===== config.mk =====
export PLATFORM = asap7
export DESIGN_NAME = pipe_stage_reg
export DESIGN_NICKNAME = d
export VERILOG_FILES = /design/src/rtl/pipe_pkg.sv /design/src/rtl/pipe_sat_counter.sv /design/src/rtl/pipe_stage_reg.sv
export SDC_FILE = /design/constraint.sdc
export NUM_CORES = 1
export LEC_CHECK = 0
export BUFFER_PORTS_ARGS = -buffer_cell BUFx4_ASAP7_75t_R
export CAP_MARGIN = 15
export CORE_UTILIZATION = 45
export CORNER = TC
export CTS_BUF_LIST = BUFx4_ASAP7_75t_R BUFx8_ASAP7_75t_R
export CTS_CLUSTER_DIAMETER = 50
export DETAILED_ROUTE_END_ITERATION = 16
export PLACE_DENSITY = 0.76
export SYNTH_ARGS = -nofsm -noshare
export SYNTH_HDL_FRONTEND = slang
export SYNTH_SLANG_ARGS = --single-unit

===== constraint.sdc =====
# times in ps, capacitances in fF
create_clock -name clk -period 660 [get_ports clk]
set_input_delay 132 -clock clk [delete_from_list [all_inputs] [get_ports clk]]
set_output_delay 132 -clock clk [all_outputs]
set_load 1 [all_outputs]

===== src/rtl/pipe_pkg.sv =====
// Shared constants and types for the pipeline stage register.
// The optional skid buffer is enabled by defining PIPE_STAGE_SKID_EN.
package pipe_pkg;

  localparam int unsigned CTRL_W_DEF = 9;
  localparam int unsigned DATA_W_DEF = 32;
  localparam int unsigned CNT_W_DEF  = 16;

  // addi x0,x0,0: harmless instruction shown on an empty stage
  localparam logic [31:0] RV_NOP = 32'h0000_0013;

  typedef enum logic [1:0] {
    EMPTY = 2'd0,
    ONE   = 2'd1,
    TWO   = 2'd2
  } skid_state_e;

endpackage


===== src/rtl/pipe_sat_counter.sv =====
// Saturating up-counter with asynchronous active-high reset.
module pipe_sat_counter #(
  parameter int unsigned W = 16
) (
  input  logic         clk,
  input  logic         rst,
  input  logic         inc,
  output logic [W-1:0] cnt
);

  always_ff @(posedge clk or posedge rst) begin
    if (rst) begin
      cnt <= '0;
    end else if (inc && (cnt != {W{1'b1}})) begin
      cnt <= cnt + W'(1);
    end
  end

endmodule


===== src/rtl/pipe_stage_reg.sv =====
// Generic pipeline stage register with valid/ready, flush and bubble counter.
// Define PIPE_STAGE_SKID_EN for the 2-entry skid build with registered in_ready.
module pipe_stage_reg
  import pipe_pkg::*;
#(
  parameter int unsigned        DATA_W   = DATA_W_DEF,
  parameter int unsigned        CTRL_W   = CTRL_W_DEF,
  parameter logic [DATA_W-1:0]  NOP_DATA = DATA_W'(RV_NOP),
  parameter int unsigned        CNT_W    = CNT_W_DEF
) (
  input  logic              clk,
  input  logic              rst,
  input  logic              in_valid,
  output logic              in_ready,
  input  logic [CTRL_W-1:0] in_ctrl,
  input  logic [DATA_W-1:0] in_data,
  input  logic              flush,
  output logic              out_valid,
  input  logic              out_ready,
  output logic [CTRL_W-1:0] out_ctrl,
  output logic [DATA_W-1:0] out_data,
  output logic [CNT_W-1:0]  bubble_cnt
);

  logic take_in;
  logic take_out;

  assign take_in  = in_valid & in_ready;
  assign take_out = out_valid & out_ready;

`ifdef PIPE_STAGE_SKID_EN
  skid_state_e       state;
  skid_state_e       state_nxt;
  logic [CTRL_W-1:0] main_ctrl_nxt;
  logic [DATA_W-1:0] main_data_nxt;
  logic [CTRL_W-1:0] skid_ctrl;
  logic [CTRL_W-1:0] skid_ctrl_nxt;
  logic [DATA_W-1:0] skid_data;
  logic [DATA_W-1:0] skid_data_nxt;

  // State and payload registers; valid/ready are registered from the next state
  always_ff @(posedge clk or posedge rst) begin
    if (rst) begin
      state     <= EMPTY;
      out_valid <= 1'b0;
      in_ready  <= 1'b1;
      out_ctrl  <= '0;
      out_data  <= NOP_DATA;
      skid_ctrl <= '0;
      skid_data <= NOP_DATA;
    end else begin
      state     <= state_nxt;
      out_valid <= (state_nxt != EMPTY);
      in_ready  <= (state_nxt != TWO);
      out_ctrl  <= main_ctrl_nxt;
      out_data  <= main_data_nxt;
      skid_ctrl <= skid_ctrl_nxt;
      skid_data <= skid_data_nxt;
    end
  end

  // Next-state and payload steering
  always_comb begin
    state_nxt     = state;
    main_ctrl_nxt = out_ctrl;
    main_data_nxt = out_data;
    skid_ctrl_nxt = skid_ctrl;
    skid_data_nxt = skid_data;
    if (flush) begin
      state_nxt     = EMPTY;
      main_ctrl_nxt = '0;
      main_data_nxt = NOP_DATA;
      skid_ctrl_nxt = '0;
      skid_data_nxt = NOP_DATA;
    end else begin
      case (state)
        EMPTY: begin
          if (take_in) begin
            state_nxt     = ONE;
            main_ctrl_nxt = in_ctrl;
            main_data_nxt = in_data;
          end
        end
        ONE: begin
          if (take_in && take_out) begin
            main_ctrl_nxt = in_ctrl;
            main_data_nxt = in_data;
          end else if (take_in) begin
            state_nxt     = TWO;
            skid_ctrl_nxt = in_ctrl;
            skid_data_nxt = in_data;
          end else if (take_out) begin
            state_nxt     = EMPTY;
            main_ctrl_nxt = '0;
            main_data_nxt = NOP_DATA;
          end
        end
        TWO: begin
          if (take_out) begin
            state_nxt     = ONE;
            main_ctrl_nxt = skid_ctrl;
            main_data_nxt = skid_data;
            skid_ctrl_nxt = '0;
            skid_data_nxt = NOP_DATA;
          end
        end
        default: begin
          state_nxt     = EMPTY;
          main_ctrl_nxt = '0;
          main_data_nxt = NOP_DATA;
          skid_ctrl_nxt = '0;
          skid_data_nxt = NOP_DATA;
        end
      endcase
    end
  end
`else
  assign in_ready = !out_valid | out_ready;

  // Single holding register; simultaneous in/out simply reloads it
  always_ff @(posedge clk or posedge rst) begin
    if (rst) begin
      out_valid <= 1'b0;
      out_ctrl  <= '0;
      out_data  <= NOP_DATA;
    end else if (flush) begin
      out_valid <= 1'b0;
      out_ctrl  <= '0;
      out_data  <= NOP_DATA;
    end else if (take_in) begin
      out_valid <= 1'b1;
      out_ctrl  <= in_ctrl;
      out_data  <= in_data;
    end else if (take_out) begin
      out_valid <= 1'b0;
      out_ctrl  <= '0;
      out_data  <= NOP_DATA;
    end
  end
`endif

  pipe_sat_counter #(.W(CNT_W)) u_bubble_cnt (
    .clk (clk),
    .rst (rst),
    .inc (!out_valid && out_ready),
    .cnt (bubble_cnt)
  );

endmodule


===== asap7_excerpts/config.mk =====
# Excerpt of asap7/config.mk
# A value set with ?= is a default, which the design's own settings replace.
export DONT_USE_CELLS          = *x1p*_ASAP7* *xp*_ASAP7*
export DONT_USE_CELLS          += SDF* ICG*
export PLACE_DENSITY ?= 0.60
export MIN_ROUTING_LAYER       ?= M2
export MIN_CLK_ROUTING_LAYER   ?= M4
export MAX_ROUTING_LAYER       ?= M7

===== asap7_excerpts/tech.lef =====
# Excerpt of asap7/lef/asap7_tech_1x_201209.lef
LAYER M1
  TYPE ROUTING ;
  DIRECTION VERTICAL ;
  PITCH 0.036 ;
  WIDTH 0.018 ;
END M1
LAYER M2
  TYPE ROUTING ;
  DIRECTION HORIZONTAL ;
  WIDTH 0.018 ;
  PITCH 0.045 0.036 ;
END M2
LAYER M3
  TYPE ROUTING ;
  DIRECTION VERTICAL ;
  PITCH 0.036 ;
  WIDTH 0.018 ;
END M3
LAYER M4
  TYPE ROUTING ;
  DIRECTION HORIZONTAL ;
  PITCH 0.048 ;
  WIDTH 0.024 ;
END M4
LAYER M5
  TYPE ROUTING ;
  DIRECTION VERTICAL ;
  PITCH 0.048 ;
  WIDTH 0.024 ;
END M5
LAYER M6
  TYPE ROUTING ;
  DIRECTION HORIZONTAL ;
  PITCH 0.064 ;
  WIDTH 0.032 ;
END M6
LAYER M7
  TYPE ROUTING ;
  DIRECTION VERTICAL ;
  PITCH 0.064 ;
  WIDTH 0.032 ;
  TYPE ROUTING ;
  DIRECTION VERTICAL ;
END M7
# Excerpt of asap7/lef/asap7sc7p5t_28_R_1x_220121a.lef
SITE asap7sc7p5t
  CLASS CORE ;
  SIZE 0.054 BY 0.270 ;
END asap7sc7p5t

===== asap7_excerpts/setRC.tcl =====
# Excerpt of asap7/setRC.tcl
# Resistance in kohm and capacitance in fF, per um of wire. Final timing uses extracted values instead.
set_layer_rc -layer M2 -resistance 4.62311E-02 -capacitance 1.84542E-01
set_layer_rc -layer M3 -resistance 3.63251E-02 -capacitance 1.53955E-01
set_layer_rc -layer M4 -resistance 2.03083E-02 -capacitance 1.89434E-01
set_layer_rc -layer M5 -resistance 1.93005E-02 -capacitance 1.71593E-01
set_layer_rc -layer M6 -resistance 1.18619E-02 -capacitance 1.76146E-01
set_layer_rc -layer M7 -resistance 1.25311E-02 -capacitance 1.47030E-01
set_wire_rc -signal -resistance 3.23151E-02 -capacitance 1.73323E-01
set_wire_rc -clock -resistance 5.13971E-02 -capacitance 1.44549E-01

===== asap7_excerpts/cells.lib =====
/* Excerpt of the cell library that the flow read, with its values unchanged. It holds, for a
   selection of cell families, the type with the most total area after synthesis (run 1). It also
   covers part of the worst setup path after synthesis (run 1). Delay tables are given for some arcs
   of that path. The other tables are samples, cut to their first index points. Units and nominal
   conditions, the same in each file, are given once. Other cells, attributes and tables are
   omitted. */
/* asap7/lib/NLDM/asap7sc7p5t_AO_RVT_TT_nldm_211120.lib.gz */
library (asap7sc7p5t_AO_RVT_TT_nldm_211120) {
  delay_model : table_lookup;
  capacitive_load_unit (1,ff);
  leakage_power_unit : "1pW";
  time_unit : "1ps";
  voltage_unit : "1V";
  nom_temperature : 25;
  nom_voltage : 0.7;
  operating_conditions (PVT_0P7V_25C) {
    process : 1;
    temperature : 25;
    voltage : 0.7;
  }
  power_lut_template (power_template_7x7_x1) {
    variable_1 : input_transition_time;
    variable_2 : total_output_net_capacitance;
  }
  cell (AO22x1_ASAP7_75t_R) {
    area : 0.13122;
    leakage_power () {
      value : 109.675;
    }
    pin (Y) {
      direction : output;
      function : "(A1 * A2) + (B1 * B2)";
      internal_power () {
        related_pin : "B2";
        when : "(!A1 * !A2 * B1)";
        rise_power (power_template_7x7_x1) {
          index_1 ("5, 10, 20");
          index_2 ("0.72, 1.44");
          values ( \
            "0.103749, 0.108001", \
            "0.10092, 0.104738", \
            "0.0961387, 0.0986518" \
          );
        }
      }
    }
    pin (A1) {
      direction : input;
      capacitance : 0.373286;
      rise_capacitance : 0.373286;
      fall_capacitance : 0.372736;
    }
    pin (A2) {
      direction : input;
      capacitance : 0.408576;
      rise_capacitance : 0.404259;
      fall_capacitance : 0.408576;
    }
    pin (B1) {
      direction : input;
      capacitance : 0.396932;
      rise_capacitance : 0.396932;
      fall_capacitance : 0.391589;
    }
    pin (B2) {
      direction : input;
      capacitance : 0.423442;
      rise_capacitance : 0.423442;
      fall_capacitance : 0.423239;
    }
  }
}
/* asap7/lib/NLDM/asap7sc7p5t_INVBUF_RVT_TT_nldm_220122.lib.gz */
library (asap7sc7p5t_INVBUF_RVT_TT_nldm_211120) {
  lu_table_template (delay_template_7x7_x1) {
    variable_1 : input_net_transition;
    variable_2 : total_output_net_capacitance;
  }
  cell (BUFx2_ASAP7_75t_R) {
    area : 0.0729;
    pin (Y) {
      direction : output;
      function : "A";
      timing () {
        related_pin : "A";
        timing_sense : positive_unate;
        timing_type : combinational;
        cell_fall (delay_template_7x7_x1) {
          index_1 ("5, 10, 20, 40, 80, 160, 320");
          index_2 ("1.44, 2.88, 5.76, 11.52, 23.04, 46.08, 92.16");
          values ( \
            "18.469, 21.5177, 26.7805, 36.4587, 55.2937, 92.8053, 167.651", \
            "20.1543, 23.2247, 28.4881, 38.1668, 57.0363, 94.5265, 169.396", \
            "23.8343, 26.8191, 32.0155, 41.7962, 60.6564, 98.2173, 173.081", \
            "30.2713, 33.4216, 38.7057, 48.4234, 67.1997, 104.667, 179.54", \
            "39.1506, 42.5447, 48.1008, 57.9234, 76.8625, 114.324, 189.127", \
            "51.4428, 55.2048, 61.1634, 71.2342, 90.1515, 127.804, 202.553", \
            "67.8243, 72.1925, 78.8022, 89.4095, 108.375, 145.638, 220.33" \
          );
        }
      }
    }
    pin (A) {
      direction : input;
      capacitance : 0.534279;
      rise_capacitance : 0.534279;
      fall_capacitance : 0.53423;
    }
  }
  cell (INVx1_ASAP7_75t_R) {
    area : 0.04374;
    leakage_power () {
      value : 51.1588;
    }
    pin (Y) {
      direction : output;
      function : "!A";
    }
    pin (A) {
      direction : input;
      capacitance : 0.619928;
      rise_capacitance : 0.619928;
      fall_capacitance : 0.619647;
    }
  }
}
/* asap7/lib/NLDM/asap7sc7p5t_SEQ_RVT_TT_nldm_220123.lib */
library (asap7sc7p5t_SEQ_RVT_TT_nldm_220123) {
  power_lut_template (passive_power_template_7x1) {
    variable_1 : input_transition_time;
  }
  cell (DFFASRHQNx1_ASAP7_75t_R) {
    area : 0.37908;
    leakage_power () {
      value : 288.555;
    }
    pin (QN) {
      direction : output;
      function : "IQN";
    }
    pin (CLK) {
      direction : input;
      capacitance : 0.462899;
      rise_capacitance : 0.462899;
      fall_capacitance : 0.461096;
      internal_power () {
        when : "(!D * !RESETN * !SETN * !QN)";
        rise_power (passive_power_template_7x1) {
          index_1 ("5, 10, 20");
          values ( \
            "0.267014, 0.264108, 0.259228" \
          );
        }
      }
    }
    pin (D) {
      direction : input;
      capacitance : 0.561679;
      rise_capacitance : 0.561679;
      fall_capacitance : 0.558755;
    }
    pin (RESETN) {
      direction : input;
      capacitance : 0.73979;
      rise_capacitance : 0.73979;
      fall_capacitance : 0.737324;
    }
    pin (SETN) {
      direction : input;
      capacitance : 1.07945;
      rise_capacitance : 1.07724;
      fall_capacitance : 1.07945;
    }
    ff (IQN,IQNN) {
      clear : "!SETN";
      clocked_on : "CLK";
      next_state : "!D";
      preset : "!RESETN";
    }
  }
}
/* asap7/lib/NLDM/asap7sc7p5t_SIMPLE_RVT_TT_nldm_211120.lib.gz */
library (asap7sc7p5t_SIMPLE_RVT_TT_nldm_211120) {
  lu_table_template (delay_template_7x7_x1) {
    variable_1 : input_net_transition;
    variable_2 : total_output_net_capacitance;
  }
  cell (OR2x2_ASAP7_75t_R) {
    area : 0.08748;
    pin (Y) {
      direction : output;
      function : "(A) + (B)";
      timing () {
        related_pin : "B";
        timing_sense : positive_unate;
        timing_type : combinational;
        cell_fall (delay_template_7x7_x1) {
          index_1 ("5, 10, 20, 40, 80, 160, 320");
          index_2 ("1.44, 2.88, 5.76, 11.52, 23.04, 46.08, 92.16");
          values ( \
            "22.7402, 26.1801, 31.8515, 41.8772, 60.9155, 98.477, 173.418", \
            "24.0987, 27.5225, 33.2169, 43.2571, 62.3079, 99.8879, 174.817", \
            "27.3217, 30.7461, 36.4453, 46.491, 65.5452, 103.114, 178.033", \
            "33.2661, 36.7419, 42.4701, 52.54, 71.5134, 109.112, 184.046", \
            "41.655, 45.286, 51.1951, 61.4608, 80.6826, 118.15, 193.069", \
            "53.1033, 57.0376, 63.2255, 73.6393, 92.5639, 130.781, 205.428", \
            "68.0405, 72.4828, 79.3239, 90.0236, 109.318, 146.76, 221.716" \
          );
        }
      }
    }
    pin (A) {
      direction : input;
      capacitance : 0.506717;
      rise_capacitance : 0.495458;
      fall_capacitance : 0.506717;
    }
    pin (B) {
      direction : input;
      capacitance : 0.520764;
      rise_capacitance : 0.520764;
      fall_capacitance : 0.519559;
    }
  }
  cell (XNOR2x2_ASAP7_75t_R) {
    area : 0.16038;
    leakage_power () {
      value : 236.537;
    }
    pin (Y) {
      direction : output;
      function : "(A * B) + (!A * !B)";
    }
    pin (A) {
      direction : input;
      capacitance : 0.972655;
      rise_capacitance : 0.968393;
      fall_capacitance : 0.972655;
    }
    pin (B) {
      direction : input;
      capacitance : 0.940348;
      rise_capacitance : 0.940348;
      fall_capacitance : 0.83577;
    }
  }
}

# Word-level counts from Yosys, hierarchy flattened

Index checks and enable logic that the tools add are counted.

Bits in registers: 58
Input bits: 46

Add/sub/neg operators: 1
Eq/ne operators: 1
Multiplexer cells: 9
Bitwise logic cells: 3
Reduce and logical (&&, ||, !) cells: 4

Operators with widths:

| cell                                           | number |
|---|---|
| 2-to-1 mux 32 bit                              | 3 |
| 2-to-1 mux 9 bit                               | 3 |
| adder 16 x 1 -> 16 bit (second input constant) | 1 |
| inequality test 16 bit (second input constant) | 1 |
| 2-to-1 mux 1 bit                               | 3 |
| nonzero test 3 bit                             | 1 |
| AND 1 bit                                      | 2 |
| logical AND 1 bit                              | 2 |
| zero test 1 bit                                | 1 |
| bitwise OR 1 bit                               | 1 |

# Depth between registers and ports, before layout

Gate-level depths: netlist (run 1).

Depth in word-level cells: 5
Gate-level depth with buffers: 6
Gate-level depth less buffers: 4

# Hierarchy

A second synthesis (run 1) with hierarchy kept.

Cell total of the unflattened synthesis: 349
Area, all modules: 47.852 µm²

Modules (own cells, without submodules):

| module           | times used | cells each | area an instance (µm²) | sequential area each (µm²) |
|---|---|---|---|---|
| pipe_stage_reg   | 1          | 258        | 34.613                 | 15.921 |
| pipe_sat_counter | 1          | 91         | 13.239                 | 6.065 |

# Least setup slack after synthesis (run 1)

No wires, ideal clock.

Path type: input port to output port
Start point: input out_ready
End point: output in_ready
Arrival: 174.4 ps
Data required time: 528.0 ps
Setup slack: 353.6 ps
Stages: 2
Cell sequence: OR2x2 -> BUFx2

Cells in the longest elaborated chain, start to end: 1

RTL lines:

| item             | RTL line              | source |
|---|---|---|
| from (decl)      | pipe_stage_reg.sv:19  | `input logic out_ready,` |
| bitwise OR 1 bit | pipe_stage_reg.sv:118 | `assign in_ready = !out_valid \| out_ready;` |
| to (decl)        | pipe_stage_reg.sv:14  | `output logic in_ready,` |

No other way between the ends.

# Worst setup path in the final report (run 1)

Same ends and word-level chain as after synthesis.

# The excerpt's cells in the synthesized netlist (run 1)

Cells by type:

| library cell                  | number | area (µm²) |
|---|---|---|
| DFFASRHQNx1                   | 58     | 21.987 |
| AO22x1                        | 38     | 4.986 |
| INVx1                         | 66     | 2.887 |
| XNOR2x2                       | 7      | 1.123 |
| BUFx2                         | 9      | 0.656 |
| OR2x2                         | 2      | 0.175 |
| types not in the excerpt (15) | 46     | 4.724 |
| total                         | 226    | 36.537 |

# Worst setup path after synthesis (run 1), arc by arc

No wires, ideal clock.

Path type: input port to output port
Arrival at the input port: 132.0 ps

Arc by arc:

| library cell | timing arc | transitions | input slew (ps) | fanout | load capacitance (fF) | arc delay (ps) |
|---|---|---|---|---|---|---|
| OR2x2        | B->Y       | fall->fall  | 0.0             | 1      | 0.53                  | 19.2 |
| BUFx2        | A->Y       | fall->fall  | 8.9             | 4      | 3.07                  | 23.2 |

Arrival: 174.4 ps
Data required time: 528.0 ps
Setup slack: 353.6 ps

==> results of run 1 <==
[flip-flops by register name (all words and copies together) (netlist names)]
name	cells
out_ctrl	9
u_bubble_cnt.cnt	16
out_valid	1
out_data	32
[kinds of logic (layout without fill, tap and decap cells)]
family / Yosys count / in the layout
xor gates and xnor gates: 9 / 9
AOI/OAI and AO/OA: 50 / 50
other: 1 / 58
buffers and inverters: 75 / 186
DFF: 58 / 58
and+or+nand+nor: 33 / 33
[power groups by stage]
stage / logic (mW) / registers, mW / clock network, mW
after CTS: 0.0711 / 0.103 / 0.0867
after global placement: 0.0702 / 0.104 / 0
after detailed placement: 0.0710 / 0.105 / 0
final: 0.0705 / 0.103 / 0.0857
after floorplan: 0.0395 / 0.103 / 0
after global routing: 0.0745 / 0.104 / 0.0901
[per-stage QoR]
stage                     setup WS [ps]  cell area, um2  cells
after global placement              267            51.0    445
after global routing                313            52.9    460
after CTS                           314            52.9    460
after detailed placement            258            51.0    445
final                               314            52.9    460
after floorplan                     302            39.0    283
[synthesized netlist by cell type, drive strengths merged]
cell	count	share of area (%)
AO21	1	0.24
DFFASRHQN	58	60
AOI22	4	1.6
AOI21	2	0.64
INV	66	7.9
XNOR2	9	4.0
AO22	38	14
OR4	8	2.3
AND3	3	0.72
OR3	8	1.9
OR2	2	0.48
OA21	3	0.84
AND2	3	0.72
AND4	3	0.84
NAND2	2	0.48
OAI21	2	0.64
TIEHI	1	0.12
BUF	9	1.8
NOR2	4	0.96
[metal layers]
metal / track usage, % / share of wire, %
M5: 3.78 / 6.1
M3: 13.5 / 43
M6: 0 / 0
M7: 0 / 0
M4: 3.73 / 12
M2: 17.8 / 39
[cell type report]
| type | count | area share [%] |
|---|---|---|
| tap | 66 | 3.64 |
| timing repair buffer | 105 | 20.2 |
| tie | 58 | 4.80 |
| clock buffer | 14 | 3.39 |
| sequential | 58 | 41.6 |
| multi-input combinational | 92 | 20.7 |
| inverter | 66 | 5.49 |
| clock inverter | 1 | 0.138 |
[worst max-delay path by stage]
stage	start	to	slack, ps	depth (start not counted)
2_1_floorplan	rst	out_data[0]	302	1
3_3_place_gp	out_ready	out_ctrl[1]	267	5
3_5_place_dp	out_ready	out_data[12]	258	5
4_1_cts	out_ready	in_ready	314	3
5_1_grt	out_ready	in_ready	313	3
6_report	out_ready	in_ready	314	3
==> summary.txt, run 1 <==
Status: completed
Die Width: 11.0 um
Final Util: 66.2%
Vias in the first global route: 2,527
Fmax: 2890 MHz
Multi-input logic area: 11.0 um2
CTS clock-pin slew for the worst setup and hold paths: 20 ps
Tmin final: 346 ps
Initial DRC count: 76
IO Port Bufs: 104
Sequential share of the synthesized area: 60.2%
Combinational family with the most area after synthesis: compound AO/OA/AOI/OAI gates
Reg area: 22.0 um2
Adder and majority gate portion of the synthesized area: 0%
Area Growth Syn to Fin: 44.7%
Post_cts resized: 0
Finish-stage setup viols: 0
Die Y-Extent: 11.0 um
Slowest stage delay, CP: 28 ps
Routed Antenna Nets: 0
Vias: 2,695
Num ports: 105
Worst Setup Start Kind: input port
Gpl congestion: 0.514
Max clock buf depth: 2
RR Endpoint: out_ctrl[7]
Clock buffer count from CTS: 9
Yosys cell types: 21
Cells on worst reg2reg path: 4
CORE AREA: 79.9 um2
# diodes: 0
Routed vias/inst: 5.86
Post CTS Setup Buffer Count: 0
Die area: 121 um2
Final Cycle Share: 52.4%
Unrepaired setup endpoints after global routing: no
Nets: 436
Global-route wire length before repair: 1200 um
Setup_tns: 0 ps
DRC: 0
M3 wirelength from detailed routing: 322 um
Crit path buffers/inverters: 2
Worst skew pair latency: 60 ps
Starting density of the core: 45.7%
NetSw: 0.0747 mW
Synthesis-stage register bit count: 58
CP max stage cell: OR2x2
Kind of cell adding the most delay to the critical path: buffers and inverters
Worst-Margin Slew: 237 ps
Max_slew headroom: 26.0%
Post-synthesis compound-gate area fraction: 17.6%
Post-synthesis cell area: 36.5 um2
Worst R2R Start: out_valid
Crit-path max FO: 4
Max Cap Violations: 0
Remaining global-route overflow: 0
Combinational power share: 27.2%
CP most frequent cell: BUFx4
WP data required: 528 ps
Rows: 33
Power Total: 0.259 mW
Pins Over Slew Limit: 0
H-tree levels: 3
Gr usage total: 7.77%
Root cell of the clock tree: BUFx4
WL M2: 292 um
Dpl hpwl: 568 um
Hold Slack: 57.6 ps
Wire length on M4: 90 um
Fraction of layout instances using a drive strength above 1: 34.8%
Post-synthesis simple-gate area fraction: 8.38%
Sw Share: 28.9%
Clock share of power: 33.1%
Clk_skew: 4.05 ps
Worst Hold Class: flop to flop
Critical Path, Cell by Cell: BUFx4 > OR2x2 > BUFx4
Commonest cells after routing, fill and taps aside: BUFx4, INVx1, DFFASRHQNx1, TIEHIx1, AO22x1
Sequential share of power: 39.6%
DRT Pass-1 Iters: 4
Max IR drop VDD: 1.25 mV
Synth warn: 1
Endpoint class of the critical path: primary output
Min-delay src: out_data[0]
Post-Route WL: 751 um
Hold path depth: 1
Syn avg cell area: 0.162 um2
Clock Sinks: 58
CP arrival: 214 ps
R2r setup slk: 341 ps
Hold Crit Endpoint: out_data[0]
Leakage: 38.5 nW
Wire per inst: 1.63 um
XOR/XNOR Fraction of Synth Area: 4.03%
Largest net degree at the start of global routing: 42
Internal power consumption: 0.184 mW
PwrDens: 4890 mW/mm2
Most common cell after layout, fill and taps aside: BUFx4
Fill count: 445
Final Hold Vio Count: 0
Crit path kind: input port to primary output
CTS tree: built
Cells after Synth: 226
Hold-fix buffers, CTS: 0
Note: power is estimated with default switching activity, not from simulation.
==> inputs of run 2 (changes only) <==
==> constraint.sdc (replaced) <==
# times in ps, capacitances in fF
create_clock -name clk -period 330 [get_ports clk]
set_input_delay 66 -clock clk [delete_from_list [all_inputs] [get_ports clk]]
set_output_delay 66 -clock clk [all_outputs]
set_load 1 [all_outputs]
==> summary.txt, run 2 (synthesized netlist as in run 1, its figures left out) <==
Status: completed (unchanged)
Initial DRC count: 91 (was 76)
Fraction of layout instances using a drive strength above 1: 35.1% (was 34.8%)
Post-Route WL: 773 um (was 751 um)
Die Y-Extent: 11.0 um (unchanged)
PwrDens: 9170 mW/mm2 (was 4890 mW/mm2)
Max layer used: M5 (unchanged)
CP arrival: 308 ps (was 214 ps)
Worst Setup Start Kind: flop (was input port)
Most common cell after layout, fill and taps aside: BUFx4 (unchanged)
Crit-path max FO: 5 (was 4)
Max reg flops: 32 (unchanged)
Routed vias/inst: 5.86 (about the same)
H-tree levels: 3 (unchanged)
Wire length on M4: 85 um (was 90 um)
Gpl congestion: 0.526 (was 0.514)
DRC: 0 (unchanged)
Hold-fix buffers, CTS: 0 (unchanged)
Worst Hold Class: input port to flop (was flop to flop)
Internal power consumption: 0.331 mW (was 0.184 mW)
Worst-Margin Slew: 140 ps (was 237 ps)
Slowest stage delay, CP: 78 ps (was 28 ps)
Final Cycle Share: 80.9%
CP most frequent cell: OR4x1 (was BUFx4)
Pins Over Slew Limit: 0 (unchanged)
Endpoint class of the critical path: flop (was primary output)
Fmax: 3750 MHz
Leakage: 38.0 nW (was 38.5 nW)
WP data required: 371 ps (was 528 ps)
Vias: 2,708 (was 2,695)
Routed Antenna Nets: 0 (unchanged)
Die Width: 11.0 um (unchanged)
Sw Share: 31.4% (was 28.9%)
Gr usage total: 8.15% (was 7.77%)
CP max stage cell: DFFASRHQNx1 (was OR2x2)
Worst skew pair latency: 60 ps (about the same)
Area Growth Syn to Fin: 44.0% (was 44.7%)
Critical Path Stages: 4 (was 3)
Clock Sinks: 58 (unchanged)
Max Cap Violations: 0 (unchanged)
Nets: 438 (was 436)
Post CTS Setup Buffer Count: 0 (unchanged)
Final Hold Vio Count: 0 (unchanged)
NetSw: 0.152 mW (was 0.0747 mW)
DRT Pass-1 Iters: 2 (was 4)
Max_slew headroom: 56.4% (was 26.0%)
Critical Path, Cell by Cell: OR4x1 > OR4x1 > OR4x2 > XNOR2x1 (was BUFx4 > OR2x2 > BUFx4)
CTS tree: built (unchanged)
Post-route cell area: 52.6 um2 (was 52.9 um2)
Tmin final: 267 ps
M3 wirelength from detailed routing: 325 um (was 322 um)
Combinational power share: 29.5% (was 27.2%)
Finish-stage setup viols: 0 (unchanged)
CTS clock-pin slew for the worst setup and hold paths: 18 ps (was 20 ps)
Wire per inst: 1.67 um (was 1.63 um)
Max IR drop VDD: 2.41 mV (was 1.25 mV)
WL M2: 315 um (was 292 um)
Crit path kind: flop to flop (was input port to primary output)
DP Area: 51.2 um2 (was 51.0 um2)
Clk_skew: 4.44 ps (was 4.05 ps)
IO Port Bufs: 104 (unchanged)
Sequential share of power: 42.5% (was 39.6%)
Hold path depth: 2 (was 1)
Kind of cell adding the most delay to the critical path: simple AND/OR/NAND/NOR gates (was buffers and inverters)
Crit path buffers/inverters: 0 (was 2)
Remaining global-route overflow: 0 (unchanged)
CORE AREA: 79.9 um2 (unchanged)
Global-route wire length before repair: 1270 um (was 1200 um)
Num ports: 105 (unchanged)
Cells on worst reg2reg path: 4 (unchanged)
Clock share of power: 28.0% (was 33.1%)
Max clock buf depth: 2 (unchanged)
Largest net degree at the start of global routing: 42 (unchanged)
Power Total: 0.482 mW (was 0.259 mW)
Die area: 121 um2 (unchanged)
Commonest cells after routing, fill and taps aside: BUFx4, INVx1, DFFASRHQNx1, TIEHIx1, AO22x1 (unchanged)
Clock buffer count from CTS: 9 (unchanged)
Dpl hpwl: 577 um (was 568 um)
Reg with most FFs: out_data (unchanged)
Largest registers: out_data: 32 flops, u_bubble_cnt.cnt: 16 flops, out_ctrl: 9 flops (unchanged)
Setup_tns: 0 ps (unchanged)
Vias in the first global route: 2,565 (was 2,527)
Unrepaired setup endpoints after global routing: no (unchanged)
# diodes: 0 (unchanged)
R2r setup slk: 63 ps (was 341 ps)
Post_cts resized: 0 (unchanged)
Root cell of the clock tree: BUFx4 (unchanged)
Rows: 33 (unchanged)
Starting density of the core: 45.7% (unchanged)
==> run 2: cell count changes in the layout (fill, tap and decap cells not counted) <==
cell	previous run	this run
BUFx6f	0	1
INVx2	1	5
INVx3	1	0
BUFx4	113	115
BUFx8	5	0
BUFx3	1	2
==> run 2: cell type report <==
type / instances / area (um2)
Clock buffer: 11 / 1.12
Clock inverter: 4 / 0.233
Fill cell: 434 / 27.3
Inverter: 66 / 2.90
Multi-Input combinational cell: 92 / 11.0
Sequential cell: 58 / 22.0
Tap cell: 66 / 1.92
Tie cell: 58 / 2.54
Timing Repair Buffer: 107 / 10.9
==> run 2: worst register-to-register path, stage by stage, from the launching register on <==
cell	delay (ps)
DFFASRHQNx1	78
OR4x1	54
OR4x1	49
OR4x2	54
XNOR2x1	15
==> run 2: routing by layer <==
layer,up-vias,track usage [%]
M1,999,-
M2,1443,19.8
M3,206,13.4
M4,60,3.54
M5,0,4.09
M6,0,0
M7,-,0
==> run 2: worst paths after layout <==
check / start / endpoint
hold / removal: flush / out_valid
max in group asynchronous: rst / out_data[16]
setup reg to reg: u_bubble_cnt.cnt[0] / u_bubble_cnt.cnt[14]
min in group asynchronous: rst / out_data[18]
setup / recovery: u_bubble_cnt.cnt[0] / u_bubble_cnt.cnt[14]
hold reg to reg: out_data[1] / out_data[1]
==> run 2: power groups by stage <==
stage | Clock (mW) | Sequential (mW) | Combinational, mW
5_1_grt | 0.143 | 0.207 | 0.151
6_report | 0.135 | 0.205 | 0.142
3_5_place_dp | 0 | 0.209 | 0.143
2_1_floorplan | 0 | 0.206 | 0.0790
4_1_cts | 0.136 | 0.205 | 0.144
3_3_place_gp | 0 | 0.208 | 0.142
==> run 2: stage by stage <==
step,std cells,utilization (%),hold WS [ps],worst slack (ps)
3_3_place_gp,447,64.2,56.8,63.8
3_5_place_dp,447,64.2,56.9,58.0
5_1_grt,462,65.9,19.5,57.0
4_1_cts,462,65.9,21.7,63.5
6_report,462,65.9,22.3,63.0
2_1_floorplan,283,-,55.2,38.1
==> inputs of run 3 (changes only) <==
--- a/config.mk
+++ b/config.mk
@@ -5,6 +5,7 @@
 export SDC_FILE = /design/constraint.sdc
 export NUM_CORES = 1
 export LEC_CHECK = 0
+export ABC_AREA = 1
 export BUFFER_PORTS_ARGS = -buffer_cell BUFx4_ASAP7_75t_R
 export CAP_MARGIN = 15
 export CORE_UTILIZATION = 45
@@ -12,7 +13,7 @@
 export CTS_BUF_LIST = BUFx4_ASAP7_75t_R BUFx8_ASAP7_75t_R
 export CTS_CLUSTER_DIAMETER = 50
 export DETAILED_ROUTE_END_ITERATION = 16
-export PLACE_DENSITY = 0.76
+export PLACE_DENSITY = 0.77
 export SYNTH_ARGS = -nofsm -noshare
 export SYNTH_HDL_FRONTEND = slang
 export SYNTH_SLANG_ARGS = --single-unit
==> constraint.sdc (replaced) <==
# times in ps, capacitances in fF
create_clock -name clk -period 230 [get_ports clk]
set_input_delay 46 -clock clk [delete_from_list [all_inputs] [get_ports clk]]
set_output_delay 46 -clock clk [all_outputs]
set_load 1 [all_outputs]
==> summary.txt, run 3 <==
Sequential share of power: 30.1% (was 42.5%)
Adder and majority gate portion of the synthesized area: 0% (unchanged)
Nets: 556 (was 438)
Synthesis-stage register bit count: 58 (unchanged)
Remaining global-route overflow: 0 (unchanged)
Synth area leader: DFFASRHQNx1 (unchanged)
Asr flop ratio synth: 100% (unchanged)
Root cell of the clock tree: BUFx4 (unchanged)
IO Port Bufs: 104 (unchanged)
Internal power consumption: 0.578 mW (was 0.331 mW)
Post-synthesis compound-gate area fraction: 17.7% (was 17.6%)
Fmax: 4190 MHz (was 3750 MHz)
Max Cap Violations: 0 (unchanged)
CORE AREA: 89.8 um2 (was 79.9 um2)
Routed Antenna Nets: 0 (unchanged)
Die Width: 11.6 um (was 11.0 um)
Sw Share: 34.8% (was 31.4%)
Global-route wire length before repair: 1480 um (was 1270 um)
Max reg flops: 32 (unchanged)
Gr usage total: 8.69% (was 8.15%)
Endpoint class of the critical path: flop (unchanged)
Final Util: 74.6% (was 65.9%)
Vias: 3,233 (was 2,708)
Clk_skew: 3.51 ps (was 4.44 ps)
Combinational family with the most area after synthesis: compound AO/OA/AOI/OAI gates (unchanged)
Synth warn: 1 (unchanged)
PwrDens: 13,200 mW/mm2 (was 9170 mW/mm2)
# diodes: 0 (unchanged)
Failing checks: negative setup slack
Pre-CTS setup slack: -2.84 ps (was 58.0 ps)
Post-synthesis cell area: 41.2 um2 (was 36.5 um2)
H-tree levels: 3 (unchanged)
Gpl congestion: 0.539 (was 0.526)
Final WS setup: -8.74 ps (was 63.0 ps)
Dpl hpwl: 695 um (was 577 um)
Num ports: 105 (unchanged)
Leakage: 61.0 nW (was 38.0 nW)
Worst Setup Start Kind: flop (unchanged)
DRT Pass-1 Iters: 2 (unchanged)
Post-synthesis simple-gate area fraction: 15.0% (was 8.38%)
Slowest stage delay, CP: 67 ps (was 78 ps)
Crit path kind: flop to flop (unchanged)
Die area: 134 um2 (was 121 um2)
Vias in the first global route: 3,236 (was 2,565)
Unrepaired setup endpoints after global routing: yes (was no)
Area Growth Syn to Fin: 62.5% (was 44.0%)
Initial DRC count: 71 (was 91)
Clock Sinks: 58 (unchanged)
Combinational power share: 45.6% (was 29.5%)
NetSw: 0.309 mW (was 0.152 mW)
Kind of cell adding the most delay to the critical path: flip-flops (was simple AND/OR/NAND/NOR gates)
Synth top area share: 53.3% (was 60.2%)
Power Total: 0.887 mW (was 0.482 mW)
Finish-stage setup viols: 12 (was 0)
Critical Path, Cell by Cell: NOR2x1 > NAND2x1 > NOR2x1 > AOI21x1 > BUFx6f > XOR2x2 (was OR4x1 > OR4x1 > OR4x2 > XNOR2x1)
Most common cell after layout, fill and taps aside: BUFx4 (unchanged)
Clock buffer count from CTS: 9 (unchanged)
Fraction of layout instances using a drive strength above 1: 52.8% (was 35.1%)
Largest registers: out_data: 32 flops, u_bubble_cnt.cnt: 16 flops, out_ctrl: 9 flops (unchanged)
Tmin final: 239 ps (was 267 ps)
Syn avg cell area: 0.156 um2 (was 0.162 um2)
Final Hold Vio Count: 0 (unchanged)
Die Y-Extent: 11.6 um (was 11.0 um)
Final Cycle Share: 104% (was 80.9%)
Worst Hold Class: input port to flop (unchanged)
Max_slew headroom: 69.0% (was 56.4%)
Hold-fix buffers, CTS: 0 (unchanged)
Most common cell in the netlist: INVx1 (unchanged)
Status: finished, violations left (was completed)
Commonest cells after routing, fill and taps aside: BUFx4, BUFx3, DFFASRHQNx1, TIEHIx1, INVx1 (was BUFx4, INVx1, DFFASRHQNx1, TIEHIx1, AO22x1)
Post-Route WL: 942 um (was 773 um)
CP most frequent cell: NOR2x1 (was OR4x1)
Crit-path max FO: 8 (was 5)
WL M2: 322 um (was 315 um)
Max clock buf depth: 2 (unchanged)
Largest net degree at the start of global routing: 59 (was 42)
DRC: 0 (unchanged)
CP arrival: 283 ps (was 308 ps)
Max IR drop VDD: 6.36 mV (was 2.41 mV)
Post-synth top flop: DFFASRHQNx1 (unchanged)
Pins Over Slew Limit: 0 (unchanged)
Reg with most FFs: out_data (unchanged)
Crit path buffers/inverters: 1 (was 0)
Sequential share of the synthesized area: 53.3% (was 60.2%)
Rows: 35 (was 33)
Yosys cell types: 24 (was 21)
Starting density of the core: 45.9% (was 45.7%)
WP data required: 274 ps (was 371 ps)
Clock share of power: 24.2% (was 28.0%)
CP max stage cell: DFFASRHQNx1 (unchanged)
Routed vias/inst: 5.53 (was 5.86)
CTS clock-pin slew for the worst setup and hold paths: 23 ps (was 18 ps)
M3 wirelength from detailed routing: 460 um (was 325 um)
Worst-Margin Slew: 99.3 ps (was 140 ps)
Cells after Synth: 264 (was 226)
Post-synth top cells: INVx1, DFFASRHQNx1, AO22x1, NAND2x1, NOR2x1 (was INVx1, DFFASRHQNx1, AO22x1, BUFx2, OR3x1)
Worst skew pair latency: 61 ps (was 60 ps)
CTS tree: built (unchanged)
Synth top area cells: DFFASRHQNx1, AO22x1, INVx1 (unchanged)
XOR/XNOR Fraction of Synth Area: 4.67% (was 4.03%)
Wire length on M4: 112 um (was 85 um)
Wire per inst: 1.61 um (was 1.67 um)
[run 3: layout make-up]
class,count,area [um2]
repair buffers,187,19.2
clock buffers,10,1.09
tie cells,58,2.54
clock inverters,6,0.496
multi-input cells,126,16.1
flip-flops and latches,58,22.0
fillers,435,22.8
well taps,70,2.04
inverters,70,3.57
[run 3: power by group through the flow]
stage / logic [mW] / clock network (mW) / registers (mW)
floorplan: 0.143 / 0 / 0.285
global placement: 0.293 / 0 / 0.275
detailed placement: 0.296 / 0 / 0.275
CTS: 0.375 / 0.216 / 0.267
global route: 0.423 / 0.227 / 0.269
finish: 0.405 / 0.215 / 0.267
[run 3: path summary, 6_finish.rpt]
kind | cells past startpoint | end | slack, ps | from
max in group asynchronous | 3 | out_data[1] | 150 | rst
min in group asynchronous | 3 | out_ctrl[5] | 20 | rst
worst min register to register | 2 | out_ctrl[6] | 70 | out_ctrl[6]
worst max-delay path | 6 | u_bubble_cnt.cnt[0] | -9 | u_bubble_cnt.cnt[8]
worst min-delay path | 2 | out_data[22] | 8 | in_data[22]
worst max register to register | 6 | u_bubble_cnt.cnt[0] | -9 | u_bubble_cnt.cnt[8]
[run 3: logic make-up (layout without fill, tap and decap cells)]
family                    Yosys count  in the layout
buffers and inverters              79            273
DFF                                58             58
and+or+nand+nor                    58             58
AOI/OAI and AO/OA                  56             56
xor gates and xnor gates           12             12
other                               1             58
[run 3: metal layers]
layer	track usage, %	part of all wire [%]	vias up
M5	3.17	4.8	0
M6	0	0	0
M3	16.9	49	193
M2	17.4	34	1723
M7	0	0	-
M1	-	-	1260
M4	5.50	12	57
[run 3: what timing repair did]
action                                  in CTS  in global routing
pin swaps                                   12                 18
gates cloned                                 0                  1
setup buffers                               34                  9
resized for setup                           43                 39
endpoints found under the setup margin      31                 39
[run 3: metrics by stage]
step / hold WS, ps / cell area [um2] / instances / setup TNS, ps
after floorplan: 52.4 / 43.9 / 321 / -209
after global placement: 70.6 / 59.6 / 526 / -1.74
after detailed placement: 69.9 / 59.6 / 526 / -15.8
after CTS: 7.10 / 65.1 / 575 / -42.8
after global routing: 4.33 / 67.0 / 585 / -216
final: 7.60 / 67.0 / 585 / -44.7
